[src/rtl/imem_loader.sv]
// Program loader: zero-clears instruction memory, then assembles a
// little-endian byte stream into words written from BASE, then raises start.
module imem_loader #(
  parameter int unsigned ADDR_W = 8,
  parameter int unsigned BASE   = 2
) (
  input  logic              clk_i,
  input  logic              rst_i,
  input  logic              byte_valid_i,
  input  logic [7:0]        byte_data_i,
  output logic              byte_ready_o,
  output logic              mem_we_o,
  output logic [ADDR_W-1:0] mem_addr_o,
  output logic [31:0]       mem_data_o,
  output logic              start_o,
  output logic              busy_o,
  output logic              overflow_o
);

  typedef enum logic [1:0] {
    S_CLEAR,
    S_LOAD,
    S_WRITE,
    S_DONE
  } state_e;

  localparam logic [ADDR_W-1:0] LAST   = '1;
  localparam logic [ADDR_W-1:0] BASE_A = ADDR_W'(BASE);

  state_e            state_q;
  logic [ADDR_W-1:0] clr_cnt_q;
  logic [ADDR_W-1:0] word_idx_q;
  logic [1:0]        byte_cnt_q;
  logic [31:0]       shift_q;
  logic              we_q;
  logic [ADDR_W-1:0] addr_q;
  logic [31:0]       data_q;
  logic              start_q;
  logic              ovf_q;

  logic              accept;
  logic [4:0]        lane_lsb;
  logic [ADDR_W-1:0] wr_addr_d;

  assign byte_ready_o = (state_q == S_LOAD);
  assign accept       = byte_valid_i & byte_ready_o;
  assign lane_lsb     = {byte_cnt_q, 3'b000};
  // Adder truncates to ADDR_W, so trailing words wrap to low addresses.
  assign wr_addr_d    = BASE_A + word_idx_q;

  always_ff @(posedge clk_i or posedge rst_i) begin
    if (rst_i) begin
      state_q    <= S_CLEAR;
      clr_cnt_q  <= '0;
      word_idx_q <= '0;
      byte_cnt_q <= '0;
      shift_q    <= '0;
      we_q       <= 1'b0;
      addr_q     <= '0;
      data_q     <= '0;
      start_q    <= 1'b0;
      ovf_q      <= 1'b0;
    end else begin
      we_q <= 1'b0;
      unique case (state_q)
        S_CLEAR: begin
          we_q      <= 1'b1;
          addr_q    <= clr_cnt_q;
          data_q    <= '0;
          clr_cnt_q <= clr_cnt_q + 1'b1;
          if (clr_cnt_q == LAST) begin
            state_q <= S_LOAD;
          end
        end
        S_LOAD: begin
          if (accept) begin
            shift_q[lane_lsb +: 8] <= byte_data_i;
            byte_cnt_q             <= byte_cnt_q + 2'd1;
            if (byte_cnt_q == 2'd3) begin
              state_q <= S_WRITE;
            end
          end
        end
        S_WRITE: begin
          we_q   <= 1'b1;
          addr_q <= wr_addr_d;
          data_q <= shift_q;
          if (shift_q == 32'd0) begin
            state_q <= S_DONE;
            start_q <= 1'b1;
          end else if (word_idx_q == LAST) begin
            state_q <= S_DONE;
            start_q <= 1'b1;
            ovf_q   <= 1'b1;
          end else begin
            word_idx_q <= word_idx_q + 1'b1;
            byte_cnt_q <= '0;
            state_q    <= S_LOAD;
          end
        end
        S_DONE: begin
          state_q <= S_DONE;
        end
        default: begin
          state_q <= S_CLEAR;
        end
      endcase
    end
  end

  assign mem_we_o   = we_q;
  assign mem_addr_o = addr_q;
  assign mem_data_o = data_q;
  assign start_o    = start_q;
  assign busy_o     = (state_q != S_DONE);
  assign overflow_o = ovf_q;

endmodule

[config.mk]
export PLATFORM = ihp-sg13g2
export DESIGN_NAME = imem_loader
export DESIGN_NICKNAME = d
export VERILOG_FILES = /design/src/rtl/imem_loader.sv
export SDC_FILE = /design/constraint.sdc
export NUM_CORES = 1
export LEC_CHECK = 0
export ABC_CLOCK_PERIOD_IN_PS = 2600
export BUFFER_PORTS_ARGS = -buffer_cell sg13g2_buf_1
export CELL_PAD_IN_SITES_DETAIL_PLACEMENT = 1
export CELL_PAD_IN_SITES_GLOBAL_PLACEMENT = 2
export CORE_AREA = 22 22 158 161
export DETAILED_ROUTE_END_ITERATION = 12
export DIE_AREA = 0 0 180 183
export HOLD_SLACK_MARGIN = 0.05
export PLACE_DENSITY_LB_ADDON = 0.1
export SLEW_MARGIN = 10
export SYNTH_ARGS = -nofsm -noshare
export SYNTH_HDL_FRONTEND = slang
export SYNTH_SLANG_ARGS = --single-unit
[constraint.sdc]
create_clock -name clk_i -period 2.6 [get_ports clk_i]
set_input_delay 0.26 -clock clk_i [delete_from_list [all_inputs] [get_ports clk_i]]
set_output_delay 0.26 -clock clk_i [all_outputs]
set_load 0.02 [all_outputs]
==> results of run 1 <==
## final timing paths
kind / start / end / slack [ns] / cells after the start
max: word_idx_q[1]$_DFFE_PP0P_ / word_idx_q[3]$_DFFE_PP0P_ / 1.19 / 6
min: byte_data_i[0] / shift_q[16]$_DFFE_PP0P_ / 0.19 / 2
max reg2reg: word_idx_q[1]$_DFFE_PP0P_ / word_idx_q[3]$_DFFE_PP0P_ / 1.19 / 6
min reg2reg: mem_addr_o[1]$_DFFE_PP0P_ / mem_addr_o[1]$_DFFE_PP0P_ / 0.29 / 2
max in group asynchronous: rst_i / mem_addr_o[2]$_DFFE_PP0P_ / 1.64 / 5
min in group asynchronous: rst_i / shift_q[8]$_DFFE_PP0P_ / 0.34 / 3
## cells in the mapped netlist
cell type	n
sg13g2_a21o_1	4
sg13g2_a21oi_1	4
sg13g2_a22oi_1	14
sg13g2_and2_1	2
sg13g2_and3_1	1
sg13g2_and4_1	1
sg13g2_buf_1	11
sg13g2_buf_2	2
sg13g2_buf_4	1
sg13g2_buf_8	2
sg13g2_dfrbpq_1	95
sg13g2_inv_1	21
sg13g2_mux2_1	32
sg13g2_nand2_1	55
sg13g2_nand2_2	1
sg13g2_nand3_1	5
sg13g2_nand4_1	6
sg13g2_nor2_1	9
sg13g2_nor2_2	2
sg13g2_nor2b_1	4
sg13g2_nor2b_2	1
sg13g2_nor3_1	4
sg13g2_nor3_2	2
sg13g2_nor4_1	8
sg13g2_o21ai_1	34
sg13g2_or2_1	1
sg13g2_xnor2_1	9
sg13g2_xor2_1	13
## layout by cell type (no fill, tap or decap), drive strengths merged
master | synthesis | final
o21ai | 34 | 34
buf | 16 | 107
or2 | 1 | 1
nor3 | 6 | 6
and3 | 1 | 1
xnor2 | 9 | 9
inv | 21 | 22
nand4 | 6 | 6
nor2b | 5 | 5
nand2 | 56 | 56
a21oi | 4 | 4
nor2 | 11 | 11
a22oi | 14 | 14
xor2 | 13 | 13
nand3 | 5 | 5
dfrbpq | 95 | 95
and4 | 1 | 1
and2 | 2 | 2
a21o | 4 | 4
nor4 | 8 | 8
mux2 | 32 | 32
## power by group
| group | internal, mW | switching (mW) | total [mW] |
|---|---|---|---|
| Sequential | 1.96 | 0 | 1.96 |
| Combinational | 0.00580 | 0.0264 | 0.0323 |
| Clock | 0.465 | 0.356 | 0.822 |
## cell type report
type	count	area, sq um	share of cell area, %
Multi-Input combinational cell	212	2320	28.5
Clock buffer	17	392	4.82
Sequential cell	95	4650	57.2
Timing Repair Buffer	90	653	8.03
Clock inverter	1	5.44	0.0669
Inverter	21	114	1.41
## worst max-delay path, delay by kind of cell, from the launching register on
kind	cells	cell delay [ns]
buffers and inverters	1	0.21
AOI/OAI and AO/OA	1	0.13
and+or+nand+nor	3	0.57
xor gates and xnor gates	1	0.11
DFF	1	0.26
## cells by family after synthesis
logic type	Yosys count
AND/OR/NAND/NOR	102
flip-flops	95
AO/OA/AOI/OAI	56
buffers and inverters	37
multiplexers	32
XOR/XNOR	22
## layer usage
layer	track usage, %	up-vias	routed length (microns)	part of all wire [%]
Metal4	0	0	53	0.39
Metal5	0	-	0	0
Metal2	13.7	1229	6770	50
Metal1	-	1437	-	-
Metal3	10.2	7	6810	50
## through the flow
step / util [%] / cells / setup WS (ns)
6_report: 44.0 / 436 / 1.19
4_1_cts: 44.0 / 436 / 1.16
2_1_floorplan: - / 344 / 0.494
3_5_place_dp: 41.9 / 418 / 1.18
3_3_place_gp: 41.9 / 418 / 1.19
5_1_grt: 44.0 / 436 / 1.05
## flip-flops by register name, summed over array words and instances, names as in the netlist, 2 cells and up
name	cells
clr_cnt_q	8
byte_cnt_q	2
word_idx_q	8
shift_q	32
state_q	2
mem_addr_o	8
mem_data_o	32
==> results.tsv, run 1 <==
stage	metric	value	unit
clock_network	clock slew seen by the registers of the worst setup and hold paths	0.03	ns
timing	setup clock skew after layout	0.00336	ns
synthesis	multiplexer share of the synthesized area	8.02	%
synthesis	Synth Warn #	1	
layout	summed area of non-filler cells in the final layout	8130	sq um
synthesis	register bit count reported by yosys	95	
clock_network	maximum clock insertion buffer count	2	
timing	f_max	712	MHz
synthesis	Post-Syn Nets	355	
layout	growth of design area from synthesis to finish	12.3	%
placement	quantity of I/O buffers inserted on ports	55	
layout	ant diodes	0	
die	height of the chip	183	microns
power_and_ir_drop	worst supply voltage drop on vdd	6070	uV
drt	Starting DRT DRC Count	119	
drt	via total after detailed routing	2673	
die	I/O pin count	56	
synthesis	share of synthesized area occupied by flip-flops and latches	64.3	%
timing	minimum hold slack	0.188	ns
global_routing	via count of the first global-routing pass	3098	
die	# rows	36	
min_path	hold crit path type	primary input to flop	
drt	post-route ant nets	0	
power_and_ir_drop	standby leakage power	651	nW
clock_network	H-tree depth	4	
setup_path	maximum net fanout on the critical path	7	
timing	endpoints failing hold	0	
timing	pins over their fanout limit	1	
drt	total wire length after detailed routing	13600	microns
synthesis	Synth cell types	28	
synthesis	average instance area after synthesis	21.1	sq um
synthesis	area share of the leading cell type in the synthesized netlist	64.3	%
global_routing	first-pass GRT wire length	21600	microns
clock_network	clock tree from TritonCTS	built	
placement	half-perimeter wire length of the detailed placement result	10400	microns
run_status	violations in the final reports	max-fanout violations	
layout	number of nets in the final layout	448	
die	core area	18500	sq um
synthesis	cell types with the largest area share after synthesis	sg13g2_dfrbpq_1, sg13g2_mux2_1, sg13g2_nand2_1	
clock_network	clock buffer count from CTS	17	
timing	normalized max-slew margin	84.1	%
run_status	status	complete, but fails checks	
layout	FILL cells	1216	
placement	DP Area	7740	sq um
timing	minimum period implied by the final worst setup slack	1.41	ns
drt	drt first pass iters	4	
die	Die Area	32900	sq um
die	tap cell count	0	
global_routing	GR Util All Layers	5.87	%
die	x dimension of the die	180	microns
drt	count of unresolved DRC violations after routing	0	
setup_path	WP data required	2.81	ns
synthesis	number of standard cells after synthesis	344	
clock_network	# hold bufs at CTS	0	
timing	count of pins over their slew limit	0	
synthesis	area share of xor/xnor cells in the synthesized design	4.41	%
setup_path	data arrival time at the worst-slack endpoint	1.61	ns
setup_path	longest individual stage delay on the worst path	0.26	ns
synthesis	cell type with the highest aggregate area in the netlist	sg13g2_dfrbpq_1	
clock_network	cells resized by post-CTS repair	0	
clock_network	number of clock sinks	95	
run	MaxCap Viol Count	0	
clock_network	post-CTS setup buffer count	0	
synthesis	share of synthesized cell area in and, or, nand and nor gates	12.0	%
global_routing	largest net degree at the start of global routing	17	
setup_path	cell-by-cell trace of the critical path	and4_1 -> nand4_1 -> o21ai_1 -> buf_1 -> nor3_1 -> xor2_1	
global_routing	Overflow after GRT	0	
placement	GPL Wtd Cong	0.500	
timing	Final setup violation count	0	
drt	mean number of vias per cell	6.13	
timing	final sum of negative setup slack	0	ns
synthesis	largest family of logic cells by synthesized area	simple AND/OR/NAND/NOR gates	
setup_path	Setup CP Type	flop to flop	
timing	transition time at the pin with the least slew margin	0.399	ns
layout	share of layout cells above drive strength 1	5.28	%
setup_path	standard cell with the maximum stage delay on the critical path	sg13g2_dfrbpq_1	
timing	setup repair after global routing missed its margin	false	
clock_network	Clock Root Buffer	sg13g2_buf_4	
synthesis	netlist area before placement	7240	sq um
clock_network	clock latency on the worst-skew pair	0.34	ns
timing	portion of the clock cycle consumed by the worst path in the final layout	54.1	%
power_and_ir_drop	Tot Pwr	2.81	mW
setup_path	sort of element at the start of the critical path	flop	
power_and_ir_drop	pwr/cell area	346	nW/um^2
synthesis	compound-gate portion of the synthesized area	7.56	%
drt	Wirelength per Cell	31.3	microns
global_routing	number of antenna violations at the first check in global routing	0	
die	starting density of the core	39.2	%
setup_path	critical path capture point type	flop	
Note: power is estimated with default switching activity, not from simulation.
==> run 2, diff against run 1 <==
--- a/config.mk
+++ b/config.mk
@@ -5,7 +5,7 @@
 export SDC_FILE = /design/constraint.sdc
 export NUM_CORES = 1
 export LEC_CHECK = 0
-export ABC_CLOCK_PERIOD_IN_PS = 2600
+export ABC_CLOCK_PERIOD_IN_PS = 1300
 export BUFFER_PORTS_ARGS = -buffer_cell sg13g2_buf_1
 export CELL_PAD_IN_SITES_DETAIL_PLACEMENT = 1
 export CELL_PAD_IN_SITES_GLOBAL_PLACEMENT = 2
==> constraint.sdc (replaced) <==
create_clock -name clk_i -period 1.3 [get_ports clk_i]
set_input_delay 0.13 -clock clk_i [delete_from_list [all_inputs] [get_ports clk_i]]
set_output_delay 0.13 -clock clk_i [all_outputs]
set_load 0.02 [all_outputs]
==> results.tsv, run 2 (synthesis results as in run 1) <==
stage	metric	value	unit	change
setup_path	standard cell with the maximum stage delay on the critical path	sg13g2_dfrbpq_1		unchanged
die	I/O pin count	56		unchanged
timing	transition time at the pin with the least slew margin	0.265	ns	was 0.399 ns
global_routing	Overflow after GRT	0		unchanged
power_and_ir_drop	worst supply voltage drop on vdd	5270	uV	was 6070 uV
timing	normalized max-slew margin	89.4	%	was 84.1%
global_routing	first-pass GRT wire length	21700	microns	was 21,600 microns
drt	via total after detailed routing	2761		was 2,673
timing	count of pins over their slew limit	0		unchanged
setup_path	r2r setup slk	0.10	ns	was 1.19 ns
drt	Metal4 wire length	79	microns	was 53 microns
setup_path	sort of element at the start of the critical path	flop		unchanged
global_routing	via count of the first global-routing pass	3131		was 3,098
setup_path	data arrival time at the worst-slack endpoint	1.41	ns	was 1.61 ns
setup_path	worst flop-to-flop path endpoint	word_idx_q[3]$_DFFE_PP0P_		unchanged
min_path	WHS Endpoint	shift_q[20]$_DFFE_PP0P_		was shift_q[16]$_DFFE_PP0P_
clock_network	clock latency on the worst-skew pair	0.34	ns	about the same
clock_network	clock buffer count from CTS	17		unchanged
layout	number of nets in the final layout	473		was 448
clock_network	Clock Root Buffer	sg13g2_buf_4		unchanged
setup_path	longest individual stage delay on the worst path	0.20	ns	was 0.26 ns
placement	quantity of I/O buffers inserted on ports	55		unchanged
drt	routed length on Metal3	6720	microns	was 6810 microns
timing	final sum of negative setup slack	0	ns	unchanged
die	tap cell count	0		unchanged
setup_path	maximum net fanout on the critical path	8		was 7
die	# rows	36		unchanged
timing	minimum period implied by the final worst setup slack	1.20	ns	was 1.41 ns
timing	portion of the clock cycle consumed by the worst path in the final layout	91.9	%	was 54.1%
run_status	status	complete, but fails checks		unchanged
run	MaxCap Viol Count	0		unchanged
clock_network	H-tree depth	4		unchanged
drt	Metal2 Wirelength	6950	microns	was 6770 microns
die	core area	18500	sq um	unchanged
setup_path	Register-to-Register Path Depth	7		was 6
drt	post-route ant nets	0		unchanged
timing	f_max	837	MHz	was 712 MHz
placement	GPL Wtd Cong	0.508		was 0.500
setup_path	CP bufs+invs	2		was 1
placement	DP Area	7920	sq um	was 7740 sq um
timing	pins over their fanout limit	1		unchanged
drt	count of unresolved DRC violations after routing	0		unchanged
global_routing	GR Util All Layers	5.86	%	was 5.87%
timing	endpoints failing hold	0		unchanged
drt	Starting DRT DRC Count	74		was 119
min_path	startpoint of the worst hold path	byte_data_i[4]		was byte_data_i[0]
layout	footprint of the multi-input gates	2370	sq um	was 2320 sq um
global_routing	global routing usage on Metal3	10.2	%	about the same
power_and_ir_drop	pwr/cell area	663	nW/um^2	was 346 nW/um^2
layout	FF+latch area	4660	sq um	was 4650 sq um
global_routing	largest net degree at the start of global routing	17		unchanged
run_status	violations in the final reports	max-fanout violations		unchanged
layout	leading cell type in the layout, fill and taps excluded	sg13g2_buf_1		was sg13g2_dfrbpq_1
timing	Final setup violation count	0		unchanged
setup_path	worst reg2reg path startpoint	shift_q[21]$_DFFE_PP0P_		was word_idx_q[1]$_DFFE_PP0P_
drt	total wire length after detailed routing	13800	microns	was 13,600 microns
layout	FILL cells	1202		was 1,216
timing	setup repair after global routing missed its margin	false		unchanged
timing	setup clock skew after layout	0.00370	ns	was 0.00336 ns
setup_path	cell-by-cell trace of the critical path	nor4_2 -> nand4_1 -> buf_2 -> o21ai_1 -> buf_4 -> nor3_1 -> xor2_1		was and4_1 -> nand4_1 -> o21ai_1 -> buf_1 -> nor3_1 -> xor2_1
setup_path	critical path capture point type	flop		unchanged
setup_path	WP data required	1.51	ns	was 2.81 ns
layout	share of layout cells above drive strength 1	10.4	%	was 5.28%
die	x dimension of the die	180	microns	unchanged
clock_network	clock tree from TritonCTS	built		unchanged
drt	mean number of vias per cell	5.99		was 6.13
min_path	Hold Path Cell Cnt	2		unchanged
global_routing	peak-usage layer in the global routing report	Metal2		unchanged
drt	Wirelength per Cell	29.8	microns	was 31.3 microns
layout	summed area of non-filler cells in the final layout	8480	sq um	was 8130 sq um
global_routing	Metal2 usage	13.7	%	unchanged
clock_network	number of clock sinks	95		unchanged
global_routing	number of antenna violations at the first check in global routing	0		unchanged
min_path	hold crit path type	primary input to flop		unchanged
setup_path	launch point of the worst path	shift_q[21]$_DFFE_PP0P_		was word_idx_q[1]$_DFFE_PP0P_
clock_network	maximum clock insertion buffer count	2		unchanged
layout	final core area utilization	45.8	%	was 44.0%
die	height of the chip	183	microns	unchanged
global_routing	Global Route Metal4 Usage	0	%	unchanged
die	Die Area	32900	sq um	unchanged
power_and_ir_drop	standby leakage power	636	nW	was 651 nW
layout	growth of design area from synthesis to finish	17.0	%	was 12.3%
setup_path	kind of cell with the highest combined delay on the critical path	simple AND/OR/NAND/NOR gates		unchanged
drt	drt first pass iters	4		unchanged
clock_network	clock slew seen by the registers of the worst setup and hold paths	0.04	ns	was 0.03 ns
layout	ant diodes	0		unchanged
layout	most used cells in the layout excluding fill and tap cells	sg13g2_buf_1, sg13g2_dfrbpq_1, sg13g2_nand2_1		was sg13g2_dfrbpq_1, sg13g2_buf_1, sg13g2_nand2_1
placement	half-perimeter wire length of the detailed placement result	10700	microns	was 10,400 microns
setup_path	Setup CP Type	flop to flop		unchanged
die	starting density of the core	39.2	%	unchanged
run 2: cell count changes in the layout (fill, tap and decap cells not counted), moves of 5 or more:
cell and delta:
sg13g2_buf_2 +10, sg13g2_buf_1 +6, sg13g2_nor4_1 -5, sg13g2_nor4_2 +5, sg13g2_buf_4 +5
run 2: per-stage QoR:
| stage | setup slack (ns) | total power, mW | std cells | hold slack [ns] |
|---|---|---|---|---|
| floorplan | 0.132 | 3.99 | 344 | 0.259 |
| global route | 0.00542 | 5.77 | 461 | 0.0526 |
| finish | 0.105 | 5.62 | 461 | 0.0658 |
| detailed placement | 0.0444 | 4.03 | 439 | 0.276 |
| CTS | 0.00493 | 5.66 | 459 | 0.0588 |
| global placement | 0.0455 | 4.03 | 439 | 0.271 |
run 2: cell type report:
class / instances / share of cell area, %
inverters: 21 / 1.37
flip-flops and latches: 95 / 55.0
multi-input cells: 212 / 28.0
clock buffers: 17 / 4.62
repair buffers: 115 / 11.0
clock inverters: 1 / 0.0642
run 2: repair_timing:
item                                    4_1_cts  5_1_grt
pin swaps                                     0        3
gates resized for setup                       7       13
hold buffers                                  2        1
endpoints found under the setup margin        1       18
endpoints found under the hold margin         6        3
cloned                                        0        0
setup buffers                                 0        1
run 2: worst max-delay path by stage:
stage,end,cells after the start
global route,word_idx_q[3]$_DFFE_PP0P_,7
detailed placement,word_idx_q[3]$_DFFE_PP0P_,7
CTS,busy_o,5
finish,word_idx_q[3]$_DFFE_PP0P_,7
global placement,word_idx_q[6]$_DFFE_PP0P_,7
floorplan,byte_cnt_q[0]$_DFFE_PP0P_,1
run 2: where the power goes:
| part | total, mW | switching (mW) | internal, mW |
|---|---|---|---|
| clock network | 1.63 | 0.694 | 0.931 |
| registers | 3.92 | 0 | 3.92 |
| logic | 0.0770 | 0.0563 | 0.0207 |
run 2: routing by layer:
| metal | vias up | share of wire, % |
|---|---|---|
| Metal1 | 1486 | - |
| Metal4 | 0 | 0.57 |
| Metal3 | 10 | 49 |
| Metal2 | 1265 | 51 |
| Metal5 | - | 0 |
run 2: worst reg2reg max path, delay by kind of cell, from the launching register on:
family	cells	stage delay, ns
and+or+nand+nor	3	0.38
buffers and inverters	2	0.28
DFF	1	0.20
AOI/OAI and AO/OA	1	0.13
xor gates and xnor gates	1	0.10
==> run 3, diff against run 2 <==
--- a/config.mk
+++ b/config.mk
@@ -5,13 +5,14 @@
 export SDC_FILE = /design/constraint.sdc
 export NUM_CORES = 1
 export LEC_CHECK = 0
+export ABC_AREA = 1
 export ABC_CLOCK_PERIOD_IN_PS = 1300
 export BUFFER_PORTS_ARGS = -buffer_cell sg13g2_buf_1
 export CELL_PAD_IN_SITES_DETAIL_PLACEMENT = 1
 export CELL_PAD_IN_SITES_GLOBAL_PLACEMENT = 2
-export CORE_AREA = 22 22 158 161
+export CORE_AREA = 22 22 164 167
 export DETAILED_ROUTE_END_ITERATION = 12
-export DIE_AREA = 0 0 180 183
+export DIE_AREA = 0 0 186 189
 export HOLD_SLACK_MARGIN = 0.05
 export PLACE_DENSITY_LB_ADDON = 0.1
 export SLEW_MARGIN = 10
==> results.tsv, run 3 <==
stage	metric	value	unit	change
setup_path	critical path capture point type	flop		unchanged
timing	pins over their fanout limit	1		unchanged
global_routing	GR Util All Layers	5.79	%	was 5.86%
clock_network	number of clock sinks	95		unchanged
run_status	status	complete, but fails checks		unchanged
synthesis	Synth Warn #	1		unchanged
drt	via total after detailed routing	2984		was 2,761
setup_path	longest individual stage delay on the worst path	0.24	ns	was 0.20 ns
drt	Metal2 Wirelength	8110	microns	was 6950 microns
die	# rows	38		was 36
min_path	hold crit path type	primary input to flop		unchanged
synthesis	Post-Syn Nets	445		was 355
timing	setup repair after global routing missed its margin	false		unchanged
setup_path	worst flop-to-flop path endpoint	shift_q[20]$_DFFE_PP0P_		was word_idx_q[3]$_DFFE_PP0P_
drt	drt first pass iters	4		unchanged
die	starting density of the core	36.7	%	was 39.2%
setup_path	worst reg2reg path startpoint	state_q[0]$_DFFE_PP0P_		was shift_q[21]$_DFFE_PP0P_
synthesis	share of synthesized area occupied by flip-flops and latches	62.4	%	was 64.3%
layout	share of layout cells above drive strength 1	8.22	%	was 10.4%
run	MaxCap Viol Count	0		unchanged
setup_path	WP data required	1.46	ns	was 1.51 ns
layout	summed area of non-filler cells in the final layout	8800	sq um	was 8480 sq um
power_and_ir_drop	internal portion of total power	5.79	mW	was 4.87 mW
layout	footprint of the multi-input gates	2380	sq um	was 2370 sq um
placement	DP Area	8040	sq um	was 7920 sq um
setup_path	r2r setup slk	0.11	ns	was 0.10 ns
synthesis	top-count cell post-synth	sg13g2_dfrbpq_1		unchanged
global_routing	Overflow after GRT	0		unchanged
timing	setup clock skew after layout	0.00538	ns	was 0.00370 ns
timing	endpoints failing hold	0		unchanged
global_routing	via count of the first global-routing pass	3306		was 3,131
timing	normalized max-slew margin	90.6	%	was 89.4%
drt	mean number of vias per cell	5.58		was 5.99
die	tap cell count	0		unchanged
placement	number of cells after detailed placement	517		was 439
synthesis	multiplexer share of the synthesized area	0	%	was 8.02%
layout	growth of design area from synthesis to finish	18.0	%	was 17.0%
global_routing	number of antenna violations at the first check in global routing	0		unchanged
power_and_ir_drop	pwr/cell area	761	nW/um^2	was 663 nW/um^2
clock_network	clock latency on the worst-skew pair	0.29	ns	was 0.34 ns
layout	most used cells in the layout excluding fill and tap cells	sg13g2_dfrbpq_1, sg13g2_buf_1, sg13g2_nand2_1		was sg13g2_buf_1, sg13g2_dfrbpq_1, sg13g2_nand2_1
setup_path	standard cell with the maximum stage delay on the critical path	sg13g2_dfrbpq_1		unchanged
min_path	startpoint of the worst hold path	byte_data_i[3]		was byte_data_i[4]
die	core area	20300	sq um	was 18,500 sq um
global_routing	first-pass GRT wire length	22600	microns	was 21,700 microns
timing	transition time at the pin with the least slew margin	0.236	ns	was 0.265 ns
clock_network	clock tree from TritonCTS	built		unchanged
clock_network	# hold bufs at CTS	0		was 2
synthesis	Synth cell types	24		was 28
die	x dimension of the die	186	microns	was 180 microns
setup_path	sort of element at the start of the critical path	flop		unchanged
timing	final sum of negative setup slack	0	ns	unchanged
power_and_ir_drop	worst supply voltage drop on vdd	6930	uV	was 5270 uV
drt	post-route ant nets	0		unchanged
timing	Final setup violation count	0		unchanged
layout	final core area utilization	43.3	%	was 45.8%
synthesis	compound-gate portion of the synthesized area	9.10	%	was 7.56%
setup_path	Setup CP Type	flop to flop		unchanged
die	Die Area	35200	sq um	was 32,900 sq um
setup_path	maximum net fanout on the critical path	8		unchanged
drt	Metal4 wire length	178	microns	was 79 microns
synthesis	number of standard cells after synthesis	434		was 344
timing	minimum period implied by the final worst setup slack	1.19	ns	was 1.20 ns
clock_network	post-CTS setup buffer count	0		unchanged
synthesis	netlist area before placement	7460	sq um	was 7240 sq um
synthesis	cell types with the largest area share after synthesis	sg13g2_dfrbpq_1, sg13g2_nand2_1, sg13g2_nor2_1		was sg13g2_dfrbpq_1, sg13g2_mux2_1, sg13g2_nand2_1
drt	Wirelength per Cell	26.7	microns	was 29.8 microns
timing	f_max	837	MHz	about the same
setup_path	kind of cell with the highest combined delay on the critical path	simple AND/OR/NAND/NOR gates		unchanged
setup_path	CP bufs+invs	2		unchanged
setup_path	cell-by-cell trace of the critical path	inv_4 -> nor2_2 -> nand2_2 -> nor3_2 -> buf_2 -> nor2_1 -> a21oi_1		was nor4_2 -> nand4_1 -> buf_2 -> o21ai_1 -> buf_4 -> nor3_1 -> xor2_1
synthesis	share of synthesized cell area in and, or, nand and nor gates	20.2	%	was 12.0%
layout	leading cell type in the layout, fill and taps excluded	sg13g2_dfrbpq_1		was sg13g2_buf_1
synthesis	dominant synthesized flop cell	sg13g2_dfrbpq_1		unchanged
die	height of the chip	189	microns	was 183 microns
setup_path	Register-to-Register Path Depth	7		unchanged
synthesis	area share of xor/xnor cells in the synthesized design	2.53	%	was 4.41%
layout	number of nets in the final layout	547		was 473
placement	pre-CTS setup slack	0.0957	ns	was 0.0444 ns
clock_network	maximum clock insertion buffer count	2		unchanged
synthesis	top cells by instance count after synthesis	sg13g2_dfrbpq_1, sg13g2_nand2_1, sg13g2_nor2_1		was sg13g2_dfrbpq_1, sg13g2_nand2_1, sg13g2_o21ai_1
layout	final instance count without filler cells	535		was 461
power_and_ir_drop	net switching power of the design	908	uW	was 750 uW
clock_network	H-tree depth	4		unchanged
power_and_ir_drop	proportion of total power due to net switching	13.6	%	was 13.4%
placement	quantity of I/O buffers inserted on ports	55		unchanged
power_and_ir_drop	share of total power in combinational logic	1.1	%	was 1.4%
synthesis	cell type with the highest aggregate area in the netlist	sg13g2_dfrbpq_1		unchanged
synthesis	area share of the leading cell type in the synthesized netlist	62.4	%	was 64.3%
synthesis	average instance area after synthesis	17.2	sq um	was 21.1 sq um
power_and_ir_drop	power share of the clock group	40.2	%	was 28.9%
layout	FF+latch area	4650	sq um	was 4660 sq um
clock_network	Clock Root Buffer	sg13g2_buf_8		was sg13g2_buf_4
layout	ant diodes	0		unchanged
timing	minimum hold slack	0.0876	ns	was 0.0658 ns
drt	total wire length after detailed routing	14300	microns	was 13,800 microns
layout	FILL cells	1398		was 1,202
synthesis	largest family of logic cells by synthesized area	simple AND/OR/NAND/NOR gates		unchanged
timing	least setup slack across all paths after layout	0.106	ns	was 0.105 ns
min_path	Hold Path Cell Cnt	3		was 2
placement	half-perimeter wire length of the detailed placement result	11500	microns	was 10,700 microns
power_and_ir_drop	Tot Pwr	6.70	mW	was 5.62 mW
timing	portion of the clock cycle consumed by the worst path in the final layout	91.9	%	about the same
global_routing	largest net degree at the start of global routing	17		unchanged
setup_path	data arrival time at the worst-slack endpoint	1.36	ns	was 1.41 ns
drt	routed length on Metal3	6000	microns	was 6720 microns
drt	count of unresolved DRC violations after routing	0		unchanged
run_status	violations in the final reports	max-fanout violations		unchanged
drt	Highest Signal Layer	Metal4		unchanged
clock_network	clock slew seen by the registers of the worst setup and hold paths	0.03	ns	was 0.04 ns
clock_network	clock buffer count from CTS	17		unchanged
synthesis	register bit count reported by yosys	95		unchanged
power_and_ir_drop	standby leakage power	724	nW	was 636 nW
die	I/O pin count	56		unchanged
placement	GPL Wtd Cong	0.499		was 0.508
drt	Starting DRT DRC Count	97		was 74
power_and_ir_drop	fraction of power consumed by sequential logic	58.7	%	was 69.7%
timing	count of pins over their slew limit	0		unchanged
min_path	WHS Endpoint	shift_q[3]$_DFFE_PP0P_		was shift_q[20]$_DFFE_PP0P_
run 3: metal layers:
metal   up-vias  track usage (%)
Metal1     1652                -
Metal2     1315             15.1
Metal4        0                0
Metal3       17             8.71
Metal5        -                0
run 3: area by class of cell:
| type | instances | area share, % |
|---|---|---|
| clock inverters | 1 | 0.0619 |
| clock buffers | 17 | 8.52 |
| inverters | 51 | 3.24 |
| flip-flops and latches | 95 | 52.9 |
| multi-input cells | 274 | 27.1 |
| repair buffers | 97 | 8.23 |
run 3: what timing repair did:
| item | CTS | global route |
|---|---|---|
| setup endpoints to repair | 0 | 5 |
| endpoints found under the hold margin | 0 | 0 |
| gates resized for setup | 0 | 2 |
run 3: worst max path at each step:
stage                           startpoint                        end  slack, ns  cells past startpoint
global placement    state_q[0]$_DFFE_PP0P_    shift_q[23]$_DFFE_PP0P_       0.14                      7
detailed placement  state_q[0]$_DFFE_PP0P_    shift_q[22]$_DFFE_PP0P_        0.1                      7
global route        state_q[0]$_DFFE_PP0P_     shift_q[9]$_DFFE_PP0P_      0.001                      7
finish              state_q[0]$_DFFE_PP0P_    shift_q[20]$_DFFE_PP0P_       0.11                      7
CTS                 state_q[0]$_DFFE_PP0P_    shift_q[20]$_DFFE_PP0P_       0.04                      7
floorplan                            rst_i  byte_cnt_q[0]$_DFFE_PP0P_       0.13                      1
run 3: kinds of logic (layout without fill, tap and decap cells):
family / Yosys count / after routing
AND/OR/NAND/NOR: 189 / 189
flip-flops: 95 / 95
AO/OA/AOI/OAI: 72 / 72
buffers and inverters: 65 / 166
XOR/XNOR: 13 / 13
run 3: power groups by stage:
stage | sequential (mW) | clock, mW | combinational [mW]
floorplan | 3.97 | 0 | 0.0342
global placement | 3.96 | 0 | 0.0790
detailed placement | 3.96 | 0 | 0.0802
CTS | 3.93 | 2.75 | 0.0805
global route | 3.93 | 2.86 | 0.0865
finish | 3.93 | 2.69 | 0.0761
run 3: worst min-delay path, delay by kind of cell:
family | cells | cell delay, ns
buffers and inverters | 2 | 0.14
AO/OA/AOI/OAI | 1 | 0.08
